==> src/rtl/wb_ahb_bridge_if.sv <==
// Bus bundle for the Wishbone-slave / AHB-Lite-master bridge.
// The slave modport is the bridge's view; master is the host/AHB side.
interface wb_ahb_bridge_if;
   logic        wbs_cyc_i;
   logic        wbs_stb_i;
   logic        wbs_we_i;
   logic [3:0]  wbs_sel_i;
   logic [31:0] wbs_adr_i;
   logic [31:0] wbs_dat_i;
   logic        wbs_ack_o;
   logic [31:0] wbs_dat_o;
   logic [31:0] HADDR;
   logic [1:0]  HTRANS;
   logic        HWRITE;
   logic [2:0]  HSIZE;
   logic [2:0]  HBURST;
   logic [3:0]  HPROT;
   logic [31:0] HWDATA;
   logic [31:0] HRDATA;
   logic        HREADY;
   logic        HRESP;

   modport slave (
      input  wbs_cyc_i, wbs_stb_i, wbs_we_i, wbs_sel_i, wbs_adr_i, wbs_dat_i,
      input  HRDATA, HREADY, HRESP,
      output wbs_ack_o, wbs_dat_o,
      output HADDR, HTRANS, HWRITE, HSIZE, HBURST, HPROT, HWDATA
   );

   modport master (
      output wbs_cyc_i, wbs_stb_i, wbs_we_i, wbs_sel_i, wbs_adr_i, wbs_dat_i,
      output HRDATA, HREADY, HRESP,
      input  wbs_ack_o, wbs_dat_o,
      input  HADDR, HTRANS, HWRITE, HSIZE, HBURST, HPROT, HWDATA
   );
endinterface

==> src/rtl/wb_ahb_bridge.sv <==
// Wishbone slave to AHB-Lite master bridge: single transfers, wait-state
// timeout, sticky error and timeout flags.
module wb_ahb_bridge #(
   parameter int unsigned TIMEOUT = 255,
   parameter logic [31:0] TO_DATA = 32'hBADC0FFE
) (
   input  logic           HCLK,
   input  logic           HRESETn,
   wb_ahb_bridge_if.slave bus,
   input  logic           err_clr_i,
   output logic           err_o,
   output logic           to_o
);
   localparam int unsigned CNT_W = (TIMEOUT != 0) ? $clog2(TIMEOUT + 1) : 1;
   localparam logic [1:0] TR_IDLE   = 2'b00;
   localparam logic [1:0] TR_NONSEQ = 2'b10;
   localparam logic [2:0] SZ_BYTE   = 3'b000;
   localparam logic [2:0] SZ_HALF   = 3'b001;
   localparam logic [2:0] SZ_WORD   = 3'b010;

   typedef enum logic [2:0] {IDLE, ADDR, DATA, DRAIN, ACK} state_t;

   state_t             state_q, state_d;
   logic [CNT_W-1:0]   cnt_q, cnt_d, cnt_inc;
   logic               abort_q, abort_d;
   logic [31:0]        wdat_q, wdat_d;
   logic               ack_q, ack_d;
   logic [31:0]        rdat_q, rdat_d;
   logic [31:0]        haddr_q, haddr_d;
   logic [1:0]         htrans_q, htrans_d;
   logic               hwrite_q, hwrite_d;
   logic [2:0]         hsize_q, hsize_d;
   logic [31:0]        hwdata_q, hwdata_d;
   logic               err_q, err_d, err_set;
   logic               to_q, to_d, to_set;

   logic               sel_ok;
   logic [2:0]         sel_size;
   logic [1:0]         sel_off;
   logic               req, wait_st, timeout_hit, aborting;

   // Byte-select decode into HSIZE and the low address bits
   always_comb begin : sel_decode
      sel_ok   = 1'b1;
      sel_size = SZ_WORD;
      sel_off  = 2'b00;
      case (bus.wbs_sel_i)
         4'b0001: begin sel_size = SZ_BYTE; sel_off = 2'b00; end
         4'b0010: begin sel_size = SZ_BYTE; sel_off = 2'b01; end
         4'b0100: begin sel_size = SZ_BYTE; sel_off = 2'b10; end
         4'b1000: begin sel_size = SZ_BYTE; sel_off = 2'b11; end
         4'b0011: begin sel_size = SZ_HALF; sel_off = 2'b00; end
         4'b1100: begin sel_size = SZ_HALF; sel_off = 2'b10; end
         4'b1111: begin sel_size = SZ_WORD; sel_off = 2'b00; end
         default: sel_ok = 1'b0;
      endcase
   end

   assign req         = (state_q == IDLE) && bus.wbs_cyc_i && bus.wbs_stb_i;
   assign wait_st     = ((state_q == ADDR) || (state_q == DATA)) && !bus.HREADY;
   assign cnt_inc     = (cnt_q == '1) ? cnt_q : cnt_q + CNT_W'(1);
   assign timeout_hit = (TIMEOUT != 0) && wait_st && (cnt_inc == CNT_W'(TIMEOUT));
   // A dropped cyc at any point of the transfer suppresses its ack
   assign aborting    = abort_q || !bus.wbs_cyc_i;

   always_ff @(posedge HCLK or negedge HRESETn) begin : state_reg
      if (!HRESETn) begin
         state_q  <= IDLE;
         cnt_q    <= '0;
         abort_q  <= 1'b0;
         wdat_q   <= '0;
         ack_q    <= 1'b0;
         rdat_q   <= '0;
         haddr_q  <= '0;
         htrans_q <= TR_IDLE;
         hwrite_q <= 1'b0;
         hsize_q  <= SZ_WORD;
         hwdata_q <= '0;
         err_q    <= 1'b0;
         to_q     <= 1'b0;
      end else begin
         state_q  <= state_d;
         cnt_q    <= cnt_d;
         abort_q  <= abort_d;
         wdat_q   <= wdat_d;
         ack_q    <= ack_d;
         rdat_q   <= rdat_d;
         haddr_q  <= haddr_d;
         htrans_q <= htrans_d;
         hwrite_q <= hwrite_d;
         hsize_q  <= hsize_d;
         hwdata_q <= hwdata_d;
         err_q    <= err_d;
         to_q     <= to_d;
      end
   end

   always_comb begin : next_state
      state_d = state_q;
      case (state_q)
         IDLE:  if (req) state_d = sel_ok ? ADDR : ACK;
         ADDR: begin
            if (timeout_hit)      state_d = DRAIN;
            else if (bus.HREADY)  state_d = DATA;
         end
         DATA: begin
            if (timeout_hit)      state_d = DRAIN;
            else if (bus.HREADY)  state_d = aborting ? IDLE : ACK;
         end
         DRAIN: if (bus.HREADY) state_d = IDLE;
         ACK:   state_d = IDLE;
         default: state_d = IDLE;
      endcase
   end

   always_comb begin : next_outputs
      ack_d    = 1'b0;
      rdat_d   = rdat_q;
      haddr_d  = haddr_q;
      htrans_d = htrans_q;
      hwrite_d = hwrite_q;
      hsize_d  = hsize_q;
      hwdata_d = hwdata_q;
      wdat_d   = wdat_q;
      cnt_d    = cnt_q;
      abort_d  = abort_q;
      err_set  = 1'b0;
      to_set   = 1'b0;
      case (state_q)
         IDLE: begin
            if (req) begin
               cnt_d   = '0;
               abort_d = 1'b0;
               wdat_d  = bus.wbs_dat_i;
               if (sel_ok) begin
                  htrans_d = TR_NONSEQ;
                  haddr_d  = (bus.wbs_adr_i & 32'hFFFF_FFFC) | {30'd0, sel_off};
                  hwrite_d = bus.wbs_we_i;
                  hsize_d  = sel_size;
               end else begin
                  err_set = 1'b1;
                  rdat_d  = '0;
                  ack_d   = 1'b1;
               end
            end
         end
         ADDR, DATA: begin
            abort_d = aborting;
            if (wait_st) cnt_d = cnt_inc;
            if (timeout_hit) begin
               htrans_d = TR_IDLE;
               to_set   = 1'b1;
               if (!aborting) begin
                  ack_d  = 1'b1;
                  rdat_d = TO_DATA;
               end
            end else if (bus.HREADY) begin
               htrans_d = TR_IDLE;
               if (state_q == ADDR) begin
                  hwdata_d = wdat_q;
               end else begin
                  err_set = bus.HRESP;
                  if (!aborting) begin
                     ack_d = 1'b1;
                     if (bus.HRESP)      rdat_d = 32'hFFFF_FFFF;
                     else if (!hwrite_q) rdat_d = bus.HRDATA;
                  end
               end
            end
         end
         default: ;
      endcase
      // Sticky flags: a set in the same cycle beats the clear
      err_d = err_set || (err_q && !err_clr_i);
      to_d  = to_set  || (to_q  && !err_clr_i);
   end

   assign bus.wbs_ack_o = ack_q;
   assign bus.wbs_dat_o = rdat_q;
   assign bus.HADDR     = haddr_q;
   assign bus.HTRANS    = htrans_q;
   assign bus.HWRITE    = hwrite_q;
   assign bus.HSIZE     = hsize_q;
   assign bus.HWDATA    = hwdata_q;
   assign bus.HBURST    = 3'b000;
   assign bus.HPROT     = 4'b0011;
   assign err_o         = err_q;
   assign to_o          = to_q;
endmodule
==> src/flat_wrapper.sv <==
// flat-port wrapper written by rule: the top's interface ports become plain ports
module wb_ahb_bridge_flat 
#(
   parameter int unsigned TIMEOUT = 255,
   parameter logic [31:0] TO_DATA = 32'hBADC0FFE
)
  (HCLK, HRESETn, err_clr_i, err_o, to_o, bus_wbs_cyc_i, bus_wbs_stb_i, bus_wbs_we_i, bus_wbs_sel_i, bus_wbs_adr_i, bus_wbs_dat_i, bus_HRDATA, bus_HREADY, bus_HRESP, bus_wbs_ack_o, bus_wbs_dat_o, bus_HADDR, bus_HTRANS, bus_HWRITE, bus_HSIZE, bus_HBURST, bus_HPROT, bus_HWDATA);
  wb_ahb_bridge_if bus_i ();
  input  logic HCLK;
  input  logic HRESETn;
  input  logic err_clr_i;
  output logic err_o;
  output logic to_o;
  input wire logic [$bits(bus_i.wbs_cyc_i)-1:0] bus_wbs_cyc_i;
  input wire logic [$bits(bus_i.wbs_stb_i)-1:0] bus_wbs_stb_i;
  input wire logic [$bits(bus_i.wbs_we_i)-1:0] bus_wbs_we_i;
  input wire logic [$bits(bus_i.wbs_sel_i)-1:0] bus_wbs_sel_i;
  input wire logic [$bits(bus_i.wbs_adr_i)-1:0] bus_wbs_adr_i;
  input wire logic [$bits(bus_i.wbs_dat_i)-1:0] bus_wbs_dat_i;
  input wire logic [$bits(bus_i.HRDATA)-1:0] bus_HRDATA;
  input wire logic [$bits(bus_i.HREADY)-1:0] bus_HREADY;
  input wire logic [$bits(bus_i.HRESP)-1:0] bus_HRESP;
  output wire logic [$bits(bus_i.wbs_ack_o)-1:0] bus_wbs_ack_o;
  output wire logic [$bits(bus_i.wbs_dat_o)-1:0] bus_wbs_dat_o;
  output wire logic [$bits(bus_i.HADDR)-1:0] bus_HADDR;
  output wire logic [$bits(bus_i.HTRANS)-1:0] bus_HTRANS;
  output wire logic [$bits(bus_i.HWRITE)-1:0] bus_HWRITE;
  output wire logic [$bits(bus_i.HSIZE)-1:0] bus_HSIZE;
  output wire logic [$bits(bus_i.HBURST)-1:0] bus_HBURST;
  output wire logic [$bits(bus_i.HPROT)-1:0] bus_HPROT;
  output wire logic [$bits(bus_i.HWDATA)-1:0] bus_HWDATA;
  assign bus_i.wbs_cyc_i = bus_wbs_cyc_i;
  assign bus_i.wbs_stb_i = bus_wbs_stb_i;
  assign bus_i.wbs_we_i = bus_wbs_we_i;
  assign bus_i.wbs_sel_i = bus_wbs_sel_i;
  assign bus_i.wbs_adr_i = bus_wbs_adr_i;
  assign bus_i.wbs_dat_i = bus_wbs_dat_i;
  assign bus_i.HRDATA = bus_HRDATA;
  assign bus_i.HREADY = bus_HREADY;
  assign bus_i.HRESP = bus_HRESP;
  assign bus_wbs_ack_o = bus_i.wbs_ack_o;
  assign bus_wbs_dat_o = bus_i.wbs_dat_o;
  assign bus_HADDR = bus_i.HADDR;
  assign bus_HTRANS = bus_i.HTRANS;
  assign bus_HWRITE = bus_i.HWRITE;
  assign bus_HSIZE = bus_i.HSIZE;
  assign bus_HBURST = bus_i.HBURST;
  assign bus_HPROT = bus_i.HPROT;
  assign bus_HWDATA = bus_i.HWDATA;
  wb_ahb_bridge #(.TIMEOUT(TIMEOUT), .TO_DATA(TO_DATA)) u_core (.HCLK(HCLK), .HRESETn(HRESETn), .bus(bus_i), .err_clr_i(err_clr_i), .err_o(err_o), .to_o(to_o));
endmodule
==> config.mk <==
export PLATFORM = asap7
export DESIGN_NAME = wb_ahb_bridge_flat
export DESIGN_NICKNAME = d
export VERILOG_FILES = /design/src/rtl/wb_ahb_bridge_if.sv /design/src/rtl/wb_ahb_bridge.sv /design/src/flat_wrapper.sv
export SDC_FILE = /design/constraint.sdc
export NUM_CORES = 1
export LEC_CHECK = 0
export BUFFER_PORTS_ARGS = -buffer_cell BUFx2_ASAP7_75t_R
export CAP_MARGIN = 5
export CORE_AREA = 1.2 1.2 16.9 17.1
export CORNER = TC
export DETAILED_ROUTE_END_ITERATION = 8
export DIE_AREA = 0 0 18.1 18.3
export HOLD_SLACK_MARGIN = 5.0
export PLACE_DENSITY = 0.76
export SLEW_MARGIN = 25
export SYNTH_ARGS = -nofsm -noshare
export SYNTH_HDL_FRONTEND = slang
export SYNTH_SLANG_ARGS = --single-unit
==> constraint.sdc <==
# times in ps, capacitances in fF
create_clock -name HCLK -period 330 [get_ports HCLK]
set_input_delay 99 -clock HCLK [delete_from_list [all_inputs] [get_ports HCLK]]
set_output_delay 99 -clock HCLK [all_outputs]
set_load 2 [all_outputs]
==> impl_results.md, run 1 <==
* CTS tree: done
* Final hold violation count at 0
* WL M2 at 802 um
* Max_slew headroom at 0.560
* Startpoint Class: flip-flop
* M4 wire len at 304 um
* Status: finished with violations
* Simple-gate share of the synthesized area at 0.183
* Vias in the first global route at 8167
* First-pass iteration count of the detailed router at 4
* CTS Sinks at 147
* Dpl cells at 1245
* CTS max path bufs at 2
* Initial Util at 0.447
* Yosys warns at 1
* Worst setup EP type: flip-flop
* WP data required at 394 ps
* Worst hold-check path type: input pin to asynchronous set/reset pin
* Buffers and inverters on the worst path at 1
* Register area share after synthesis at 0.510
* Fmax at 2960 MHz
* CP Cell Sequence: OR5x1 -> OR3x1 -> AO21x2 -> OA31x2 -> BUFx3 -> OR5x1 -> OAI21x1
* Async SR Flop Fraction at 1.00
* H-tree lvl count at 4
* Syn_area_per_cell at 0.144 sq um
* I/O Pins at 220
* Avg WL per Cell at 1.93 um
* Initial detailed-routing violation count at 149
* Worst-path clk slew at 20 ps
* Largest family of logic cells by synthesized area: compound AO/OA/AOI/OAI gates
* Final Wtd Congestion at 0.558
* Design Power at 3.21 mW
* Share of cells above drive strength 1 at 0.359
* Core Area at 244 sq um
* Max-cap violations at 0
* Period Utilization, post-route at 1.02
* Remaining antenna violation count after routing at 0
* Xor and xnor area share after synthesis at 0.00881
* Final setup fails at 36
* Multi-input gate area at 42.6 sq um
* Pwr Density at 22100 nW/um^2
* Failing checks: negative setup slack
* Root buffer cell: BUFx4
* # diodes at 0
* Leakage at 104 nW
* Die ar. at 331 sq um
* Hold Buf Count CTS at 0
* Area leader, netlist: DFFASRHQNx1
* RSZ-0062 raised after global routing: yes
* Most Frequent Cell on Critical Path: OR5x1
* Worst-Skew Late Latency at 86 ps
* Adder-cell share of the synthesized area at 0
* I/O Buffers at 208
* Crit-path leading delay family: simple AND/OR/NAND/NOR gates
* WL M3 at 1230 um
* Post-Syn Instances at 760
* Fin cells at 1287
* Worst setup margin at -7.92 ps
* Synth Flop Type: DFFASRHQNx1
* Filler instances at 1264
* Post-layout util at 0.593
* Clock Skews at 6.43 ps
* Yosys reg bits at 147
* First-pass GRT wire length at 4000 um
* Layout Nets at 1266
* WS Path Type: flip-flop to flip-flop
* Die height at 18.3 um
* Die Wd at 18.1 um
* Drt total wl at 2480 um
* Synthesized cell area at 109 sq um
* Layout area overhead at 32.8%
* Grt total ovfl at 0
* Num CTS Buffers at 17
* Tightest Pin Transition at 141 ps
* # rows at 58
* Worst-path fanout max at 6
* CP max-delay cell: DFFASRHQNx1
* Compound-gate portion of the synthesized area at 0.197
* Synth top area cells: DFFASRHQNx1 (51%), AO21x1 (6.2%), AND3x1 (5.8%)
* CP max stage delay at 73 ps
* Final Critical Period at 338 ps
* Largest net degree at the start of global routing at 47
* Tot GR Track Use at 0.0922
* Register area at 55.7 sq um
* Post-DR vias/cell at 6.42
* Synth cell types at 33
* Top cell type's share of synthesized area at 0.510
* Pins over their slew limit at 0
* Via count at 8257
* Dpl hpwl at 1880 um
* # DRC at 0
* VDD IR max at 7.80 mV
* Arr. time, crit path at 402 ps
[final cells by class]
class,instances,share of cell area
flip-flops and latches,147,0.384
multi-input cells,428,0.293
repair buffers,293,0.169
tie cells,156,0.0470
inverters,115,0.0347
clock buffers,18,0.0244
clock inverters,14,0.0233
well taps,116,0.0233
[cell families after synthesis]
group	after synthesis
XOR/XNOR	6
AND/OR/NAND/NOR	215
other	2
AO/OA/AOI/OAI	207
flip-flops	147
buffers and inverters	183
[timing repair]
action / 4_1_cts / 5_1_grt
setup endpoints to repair: 32 / 68
pin swaps: 1 / 3
resized for setup: 7 / 12
setup buffers: 4 / 2
gates cloned: 4 / 0
[cells in the mapped netlist, types with 2 or more instances]
cell type	count
DFFASRHQNx1	147
OA211x2	11
OA31x2	2
OR4x1	14
AO32x1	2
NAND2x1	7
OA21x2	49
BUFx6f	3
XNOR2x2	4
OAI21x1	27
OR3x1	11
BUFx2	53
XOR2x2	2
AO21x1	77
AOI21x1	33
AND2x2	9
OR5x1	22
OR2x2	12
BUFx12f	3
AND3x1	73
INVx1	115
BUFx4f	2
AO21x2	2
BUFx3	7
AOI22x1	2
NOR2x1	64
[path summary, 6_finish.rpt]
kind / from / endpoint / slack [ps] / cells past startpoint
worst min register to register: u_core.bus.wbs_dat_o[8] / u_core.bus.wbs_dat_o[8] / 56 / 1
min in group HCLK: bus_wbs_dat_i[21] / u_core.wdat_q[21] / 30 / 2
worst min-delay path: HRESETn / u_core.wdat_q[20] / 21 / 1
worst max register to register: u_core.cnt_q[1] / u_core.bus.wbs_dat_o[6] / -8 / 7
max in group asynchronous: HRESETn / u_core.bus.HADDR[24] / 205 / 2
worst max-delay path: u_core.cnt_q[1] / u_core.bus.wbs_dat_o[6] / -8 / 7
[routing by layer]
layer | track usage | part of all wire
M7 | 0 | 0
M6 | 0 | 0
M5 | 0.0364 | 0.056
M4 | 0.0434 | 0.12
M3 | 0.187 | 0.50
M2 | 0.187 | 0.32
[power by group]
group	switching, mW	internal [mW]
Clock	0.261	0.257
Sequential	0.154	0.881
Combinational	0.828	0.827
[worst reg2reg max path: stages, from the launching register on]
cell	delay, ps
DFFASRHQNx1	73
OR5x1	53
OR3x1	31
AO21x2	33
OA31x2	39
BUFx3	30
OR5x1	49
OAI21x1	10
[layout by cell type (no fill, tap or decap), types with 3 or more instances in the layout]
cell            n
OR4x1          14
AO21x1         77
NOR2x1         63
CKINVDCx5p33    3
BUFx3          53
CKINVDCx8       3
INVx6           4
XNOR2x2         4
OA21x2         49
OA211x2        11
AND2x2          9
TIELOx1         7
OAI21x1        27
INVx1         115
AOI21x1        33
NAND2x1         6
OR5x1          22
BUFx4           3
OR2x2          12
OR3x1          11
DFFASRHQNx1   147
BUFx6f         27
TIEHIx1       149
BUFx10         16
BUFx2         208
AND3x1         73
[stage by stage]
step | hold slack, ps | area (sq um) | setup slack [ps] | setup TNS, ps
after floorplan | 54.8 | 116 | -16.2 | -312
after detailed placement | 56.8 | 136 | -30.5 | -1244
after CTS | 27.5 | 144 | -5.16 | -96.8
after global routing | 18.8 | 145 | -18.4 | -585
final | 20.8 | 145 | -7.92 | -177
after global placement | 56.6 | 136 | -27.7 | -1049
[sequential cells by signal, summed over array words and instances (netlist names)]
register	count
u_core.abort_q	1
u_core.wdat_q	32
u_core.bus.HWRITE	1
u_core.bus.HSIZE	2
u_core.bus.wbs_ack_o	1
u_core.bus.wbs_dat_o	32
u_core.state_q	3
u_core.bus.HTRANS	1
u_core.bus.HWDATA	32
u_core.bus.HADDR	32
u_core.err_o	1
u_core.to_o	1
u_core.cnt_q	8
No activity file was read; power rests on OpenSTA's default activity.
==> run 2, diff against run 1 <==
--- a/config.mk
+++ b/config.mk
@@ -11,6 +11,7 @@
 export CORNER = TC
 export DETAILED_ROUTE_END_ITERATION = 8
 export DIE_AREA = 0 0 18.1 18.3
+export GPL_TIMING_DRIVEN = 0
 export HOLD_SLACK_MARGIN = 5.0
 export PLACE_DENSITY = 0.76
 export SLEW_MARGIN = 25
==> constraint.sdc (replaced) <==
# times in ps, capacitances in fF
create_clock -name HCLK -period 330 [get_ports HCLK]
set_input_delay 99 -clock HCLK [delete_from_list [all_inputs] [get_ports HCLK]]
set_output_delay 99 -clock HCLK [all_outputs]
set_load 10 [all_outputs]
==> run 2 against run 1 <==
The flow still finishes with violations (negative setup slack). Routed wire length is 0.20% higher. Global-route usage shrank 0.26 points. Count of clock-buffer cells in the layout is the same. Clock skew down 1.3 ps. Register-to-register slack worse by 16 ps. Worst hold slack improved by 7.5 ps. Final cell count is the same. Clock power is 4.2% lower. Critical path type unchanged. Critical endpoint is now u_core.bus.wbs_dat_o[3].
==> impl_results.md, run 2 (synthesis gave the netlist of run 1 again) <==
* Final hold violation count at 0 (unchanged)
* Worst hold-check path type: input pin to asynchronous set/reset pin
* Core Area at 244 sq um (unchanged)
* Avg WL per Cell at 1.93 um (+0.20%)
* Die ar. at 331 sq um (unchanged)
* Worst setup EP type: flip-flop
* CP Cell Sequence: BUFx6f -> OR5x1 -> OR3x1 -> AO21x2 -> OA21x2 -> BUFx12f -> BUFx6f -> OR5x1 -> OAI21x1
* Max-cap violations at 0 (unchanged)
* Max_slew headroom at 0.679 (+0.119)
* CTS max path bufs at 2 (unchanged)
* Final setup fails at 36 (unchanged)
* Arr. time, crit path at 418 ps (+16 ps)
* RSZ-0062 raised after global routing: yes
* Placement Setup Slack at -50.2 ps (-19.7 ps)
* # rows at 58 (unchanged)
* Die height at 18.3 um (unchanged)
* Initial Util at 0.447 (unchanged)
* WS Path Type: flip-flop to flip-flop
* Worst-Skew Late Latency at 84 ps (-2 ps)
* DP Area at 135 sq um (-0.67%)
* Num CTS Buffers at 17 (unchanged)
* CTS tree: done
* VDD IR max at 8.06 mV (+3.3%)
* Root buffer cell: BUFx4
* Crit-path leading delay family: simple AND/OR/NAND/NOR gates
* Final Critical Period at 354 ps (+16.0 ps)
* WP data required at 394 ps (about the same)
* Pins over their slew limit at 0 (unchanged)
* Leakage at 101 nW (-2.5%)
* Hold Slack at 28.3 ps (+7.45 ps)
* Final TNS setup at -711 ps (-534 ps)
* I/O Buffers at 207 (-0.48%)
* Via count at 8241 (-0.19%)
* First-pass iteration count of the detailed router at 4 (unchanged)
* Pwr Density at 25700 nW/um^2 (+16%)
* Clock Skews at 5.12 ps (-1.31 ps)
* CP max-delay cell: DFFASRHQNx1
* Fmax at 2830 MHz (-4.5%)
* Largest net degree at the start of global routing at 61 (+30%)
* Tightest Pin Transition at 103 ps (-38.1 ps)
* Initial detailed-routing violation count at 165 (+11%)
* Buffers and inverters on the worst path at 3 (+2)
* Design Power at 3.70 mW (+15%)
* # diodes at 0 (unchanged)
* Grt total ovfl at 0 (unchanged)
* Status: finished with violations
* Startpoint Class: flip-flop
* Dpl hpwl at 1870 um (-0.64%)
* Commonest cells after routing, fill and taps aside: BUFx2 (261), TIEHIx1 (149), DFFASRHQNx1 (147)
* Dpl cells at 1239 (-0.48%)
* Tot GR Track Use at 0.0896 (-0.00264)
* Post-layout util at 0.590 (-0.00346)
* Fin cells at 1287 (unchanged)
* Most common cell after layout, fill and taps aside: BUFx2
* Post-DR vias/cell at 6.40 (-0.19%)
* Share of cells above drive strength 1 at 0.359 (unchanged)
* I/O Pins at 220 (unchanged)
* CP max stage delay at 61 ps (-12 ps)
* Failing checks: negative setup slack
* Die Wd at 18.1 um (unchanged)
* Layout area overhead at 32.0%
* # DRC at 0 (unchanged)
* CTS Sinks at 147 (unchanged)
* Remaining antenna violation count after routing at 0 (unchanged)
* First-pass GRT wire length at 3860 um (-3.4%)
* Period Utilization, post-route at 1.07 (+0.0484)
* Vias in the first global route at 7672 (-6.1%)
* Drt total wl at 2480 um (+0.20%)
* Worst-path fanout max at 8 (+2)
* Layout Nets at 1266 (unchanged)
* Final Wtd Congestion at 0.553 (-0.77%)
* H-tree lvl count at 4 (unchanged)
* Worst-path clk slew at 18 ps (-2 ps)
* Final Instance Area at 144 sq um (-0.58%)
* Worst setup margin at -23.9 ps (-16.0 ps)
==> run 2: changes by cell type in the layout (fill, tap and decap cells not counted), moves of 2 or more <==
cell,delta
INVx6,-3
INVx8,-2
BUFx12f,+2
BUFx3,-40
BUFx6f,-14
BUFx2,+53
INVx5,+4
BUFx4,-2
BUFx24,+2
==> run 2: final timing paths <==
check,slack [ps],to,cells past startpoint,start
worst max register to register,-24,u_core.bus.wbs_dat_o[3],9,u_core.cnt_q[1]
min in group HCLK,34,u_core.wdat_q[16],2,bus_wbs_dat_i[16]
worst max-delay path,-24,u_core.bus.wbs_dat_o[3],9,u_core.cnt_q[1]
worst min register to register,56,u_core.bus.wbs_dat_o[23],1,u_core.bus.wbs_dat_o[23]
worst min-delay path,28,u_core.bus.HWDATA[21],2,HRESETn
max in group asynchronous,179,u_core.bus.HSIZE[1],3,HRESETn
==> run 2: final cells by class <==
type / instances / area, sq um
Multi-Input combinational cell: 428 / 42.5
Inverter: 115 / 5.03
Clock inverter: 14 / 3.24
Buffer: 68 / 6.20
Tie cell: 156 / 6.82
Tap cell: 116 / 3.38
Fill cell: 1335 / 100
Clock buffer: 18 / 3.44
Sequential cell: 147 / 55.7
Timing Repair Buffer: 225 / 17.8
==> run 2: routing by layer <==
layer,wire length [um],GRT usage,vias to the layer above
M1,-,-,3154
M2,866,0.192,4436
M3,1170,0.172,511
M4,298,0.0411,140
M5,152,0.0381,0
M6,0,0,0
M7,0,0,-
==> run 2: report_power, final <==
part	switching, mW	total [mW]	internal, mW
Clock	0.250	0.496	0.246
Sequential	0.153	1.03	0.881
Combinational	1.36	2.17	0.811
==> run 2: timing repair <==
item | CTS | global route
cloned | 2 | 1
hold endpoints to repair | 0 | 1
resized for setup | 10 | 6
setup buffers | 9 | 3
hold buffers | 0 | 1
setup endpoints to repair | 37 | 37
pin swaps | 6 | 0
==> run 3, diff against run 2 <==
--- a/config.mk
+++ b/config.mk
@@ -7,13 +7,15 @@
 export LEC_CHECK = 0
 export BUFFER_PORTS_ARGS = -buffer_cell BUFx2_ASAP7_75t_R
 export CAP_MARGIN = 5
-export CORE_AREA = 1.2 1.2 16.9 17.1
+export CELL_PAD_IN_SITES_DETAIL_PLACEMENT = 0
+export CELL_PAD_IN_SITES_GLOBAL_PLACEMENT = 1
+export CORE_AREA = 1.2 1.2 18.1 18.3
 export CORNER = TC
 export DETAILED_ROUTE_END_ITERATION = 8
-export DIE_AREA = 0 0 18.1 18.3
+export DIE_AREA = 0 0 19.3 19.5
 export GPL_TIMING_DRIVEN = 0
 export HOLD_SLACK_MARGIN = 5.0
-export PLACE_DENSITY = 0.76
+export PLACE_DENSITY = 0.82
 export SLEW_MARGIN = 25
 export SYNTH_ARGS = -nofsm -noshare
 export SYNTH_HDL_FRONTEND = slang
==> run 3 against run 2 <==
The flow still finishes with violations (negative setup slack). Die area grew 14%. Utilization shrank 8.2 points. Register-to-register slack improved by 6 ps. Final cell count increased by 0.70%. Worst hold slack worse by 18 ps. Clock skew rose by 0.87 ps. Count of clock-buffer cells in the layout is 1 higher. Critical endpoint is now u_core.bus.wbs_dat_o[19].
==> impl_results.md, run 3 (synthesis gave the netlist of run 1 again) <==
* Pwr Density at 25500 nW/um^2 (-0.94%)
* First-pass iteration count of the detailed router at 4 (unchanged)
* Reg2Reg Setup Slack at -18 ps (+6 ps)
* I/O Buffers at 207 (unchanged)
* Period Utilization, post-route at 1.05 (-0.0185)
* Final Wtd Congestion at 0.552 (-0.16%)
* Via count at 8237 (-0.049%)
* Dpl hpwl at 1940 um (+3.5%)
* WP data required at 393 ps (about the same)
* Share of cells above drive strength 1 at 0.359 (+0.000547)
* Worst setup margin at -17.8 ps (+6.09 ps)
* Final Instance Area at 143 sq um (-0.65%)
* Pins over their slew limit at 0 (unchanged)
* Failing checks: negative setup slack
* Leakage at 102 nW (+1.2%)
* Fin cells at 1296 (+0.70%)
* Arr. time, crit path at 411 ps (-7 ps)
* Die height at 19.5 um (+6.6%)
* Die ar. at 376 sq um (+14%)
* Drt total wl at 2540 um (+2.4%)
* H-tree lvl count at 4 (unchanged)
* Worst-path fanout max at 10 (+2)
* Final hold violation count at 0 (unchanged)
* Startpoint Class: flip-flop
* DP Area at 136 sq um (+0.17%)
* Hold Buf Count CTS at 0 (unchanged)
* # rows at 62 (+6.9%)
* CTS tree: done
* CTS max path bufs at 2 (unchanged)
* Largest net degree at the start of global routing at 62 (+1.6%)
* # diodes at 0 (unchanged)
* Avg WL per Cell at 1.96 um (+1.7%)
* Layout Nets at 1268 (+0.16%)
* Remaining antenna violation count after routing at 0 (unchanged)
* Num CTS Buffers at 17 (unchanged)
* Final setup fails at 32 (-11%)
* Dpl cells at 1247 (+0.65%)
* Tot GR Track Use at 0.0823 (-0.00726)
* Max_slew headroom at 0.649 (-0.0294)
* Tightest Pin Transition at 112 ps (+9.41 ps)
* Vias in the first global route at 7696 (+0.31%)
* VDD IR max at 8.53 mV (+5.8%)
* Design Power at 3.65 mW (-1.6%)
* Layout area overhead at 31.2%
* Grt total ovfl at 0 (unchanged)
* Placement Setup Slack at -52.4 ps (-2.19 ps)
* I/O Pins at 220 (unchanged)
* First-pass GRT wire length at 3950 um (+2.4%)
* Initial detailed-routing violation count at 134 (-19%)
* Worst hold-check path type: input pin to asynchronous set/reset pin
* Worst-path clk slew at 17 ps (about the same)
* Final Critical Period at 348 ps (-6.09 ps)
* Most common cell after layout, fill and taps aside: BUFx2
* WS Path Type: flip-flop to flip-flop
* CTS Sinks at 147 (unchanged)
* Initial Util at 0.387 (-0.0597)
* Die Wd at 19.3 um (+6.6%)
* Worst-Skew Late Latency at 85 ps (+2 ps)
* Fmax at 2880 MHz (+1.8%)
* Clock Skews at 5.99 ps (+0.870 ps)
* Commonest cells after routing, fill and taps aside: BUFx2 (258), TIEHIx1 (149), DFFASRHQNx1 (147)
* Root buffer cell: BUFx4
* Worst setup EP type: flip-flop
* Core Area at 282 sq um (+15%)
* RSZ-0062 raised after global routing: yes
* # DRC at 0 (unchanged)
* Status: finished with violations
* Post-DR vias/cell at 6.36 (-0.74%)
* Max-cap violations at 0 (unchanged)
[run 3: cell types whose count changed in the layout (fill, tap and decap cells not counted), sizes merged]
cell	previous run	this run
BUF	311	314
CKINVDC	8	2
INV	121	125
[run 3: worst max-delay path, cell delays in order, from the launching register on]
cell and delay [ps]:
DFFASRHQNx1 61, BUFx6f 24, OR5x1 45, OR3x1 31, AO21x2 33, OA21x2 31, BUFx12f 22, BUFx12f 19
OR5x1 47, OAI21x1 10
[run 3: per-stage QoR]
step | hold WS [ps] | setup TNS (ps) | util
2_1_floorplan | 54.8 | -312 | -
3_3_place_gp | 56.3 | -6724 | 0.478
3_5_place_dp | 56.8 | -1769 | 0.481
4_1_cts | 11.6 | -323 | 0.506
5_1_grt | 6.03 | -595 | 0.508
6_report | 10.7 | -394 | 0.508
[run 3: layout make-up]
| cell class | instances | area (sq um) |
|---|---|---|
| Tie cell | 156 | 6.82 |
| Buffer | 68 | 6.42 |
| Clock inverter | 12 | 1.62 |
| Timing Repair Buffer | 227 | 17.8 |
| Multi-Input combinational cell | 428 | 42.5 |
| Tap cell | 124 | 3.62 |
| Clock buffer | 19 | 3.72 |
| Fill cell | 1565 | 139 |
| Inverter | 115 | 5.03 |
| Sequential cell | 147 | 55.7 |
[run 3: worst paths after layout]
path                       depth (start not counted)                      from                       end
setup / recovery                                   9           u_core.cnt_q[0]  u_core.bus.wbs_dat_o[19]
hold / removal                                     1                   HRESETn  u_core.bus.wbs_dat_o[15]
setup reg to reg                                   9           u_core.cnt_q[0]  u_core.bus.wbs_dat_o[19]
hold reg to reg                                    1  u_core.bus.wbs_dat_o[19]  u_core.bus.wbs_dat_o[19]
max in group asynchronous                          2                   HRESETn       u_core.bus.HSIZE[1]
min in group HCLK                                  2          bus_wbs_dat_i[6]          u_core.wdat_q[6]
[run 3: timing repair]
| item | in CTS | in global routing |
|---|---|---|
| cloned | 3 | 0 |
| pin swaps | 9 | 2 |
| gates resized for setup | 15 | 3 |
| hold endpoints to repair | 0 | 0 |
| setup buffers | 11 | 4 |
| endpoints found under the setup margin | 37 | 36 |
[run 3: where the power goes]
group          switching (mW)  total, mW  internal, mW
sequential              0.152       1.03         0.882
clock                   0.228      0.481         0.253
combinational            1.35       2.13         0.777
[run 3: metal layers]
layer | vias to the layer above | routed length [um] | track usage
M1 | 3157 | - | -
M2 | 4407 | 935 | 0.183
M3 | 530 | 1160 | 0.155
M4 | 143 | 281 | 0.0349
M5 | 0 | 164 | 0.0353
M6 | 0 | 0 | 0
M7 | - | 0 | 0
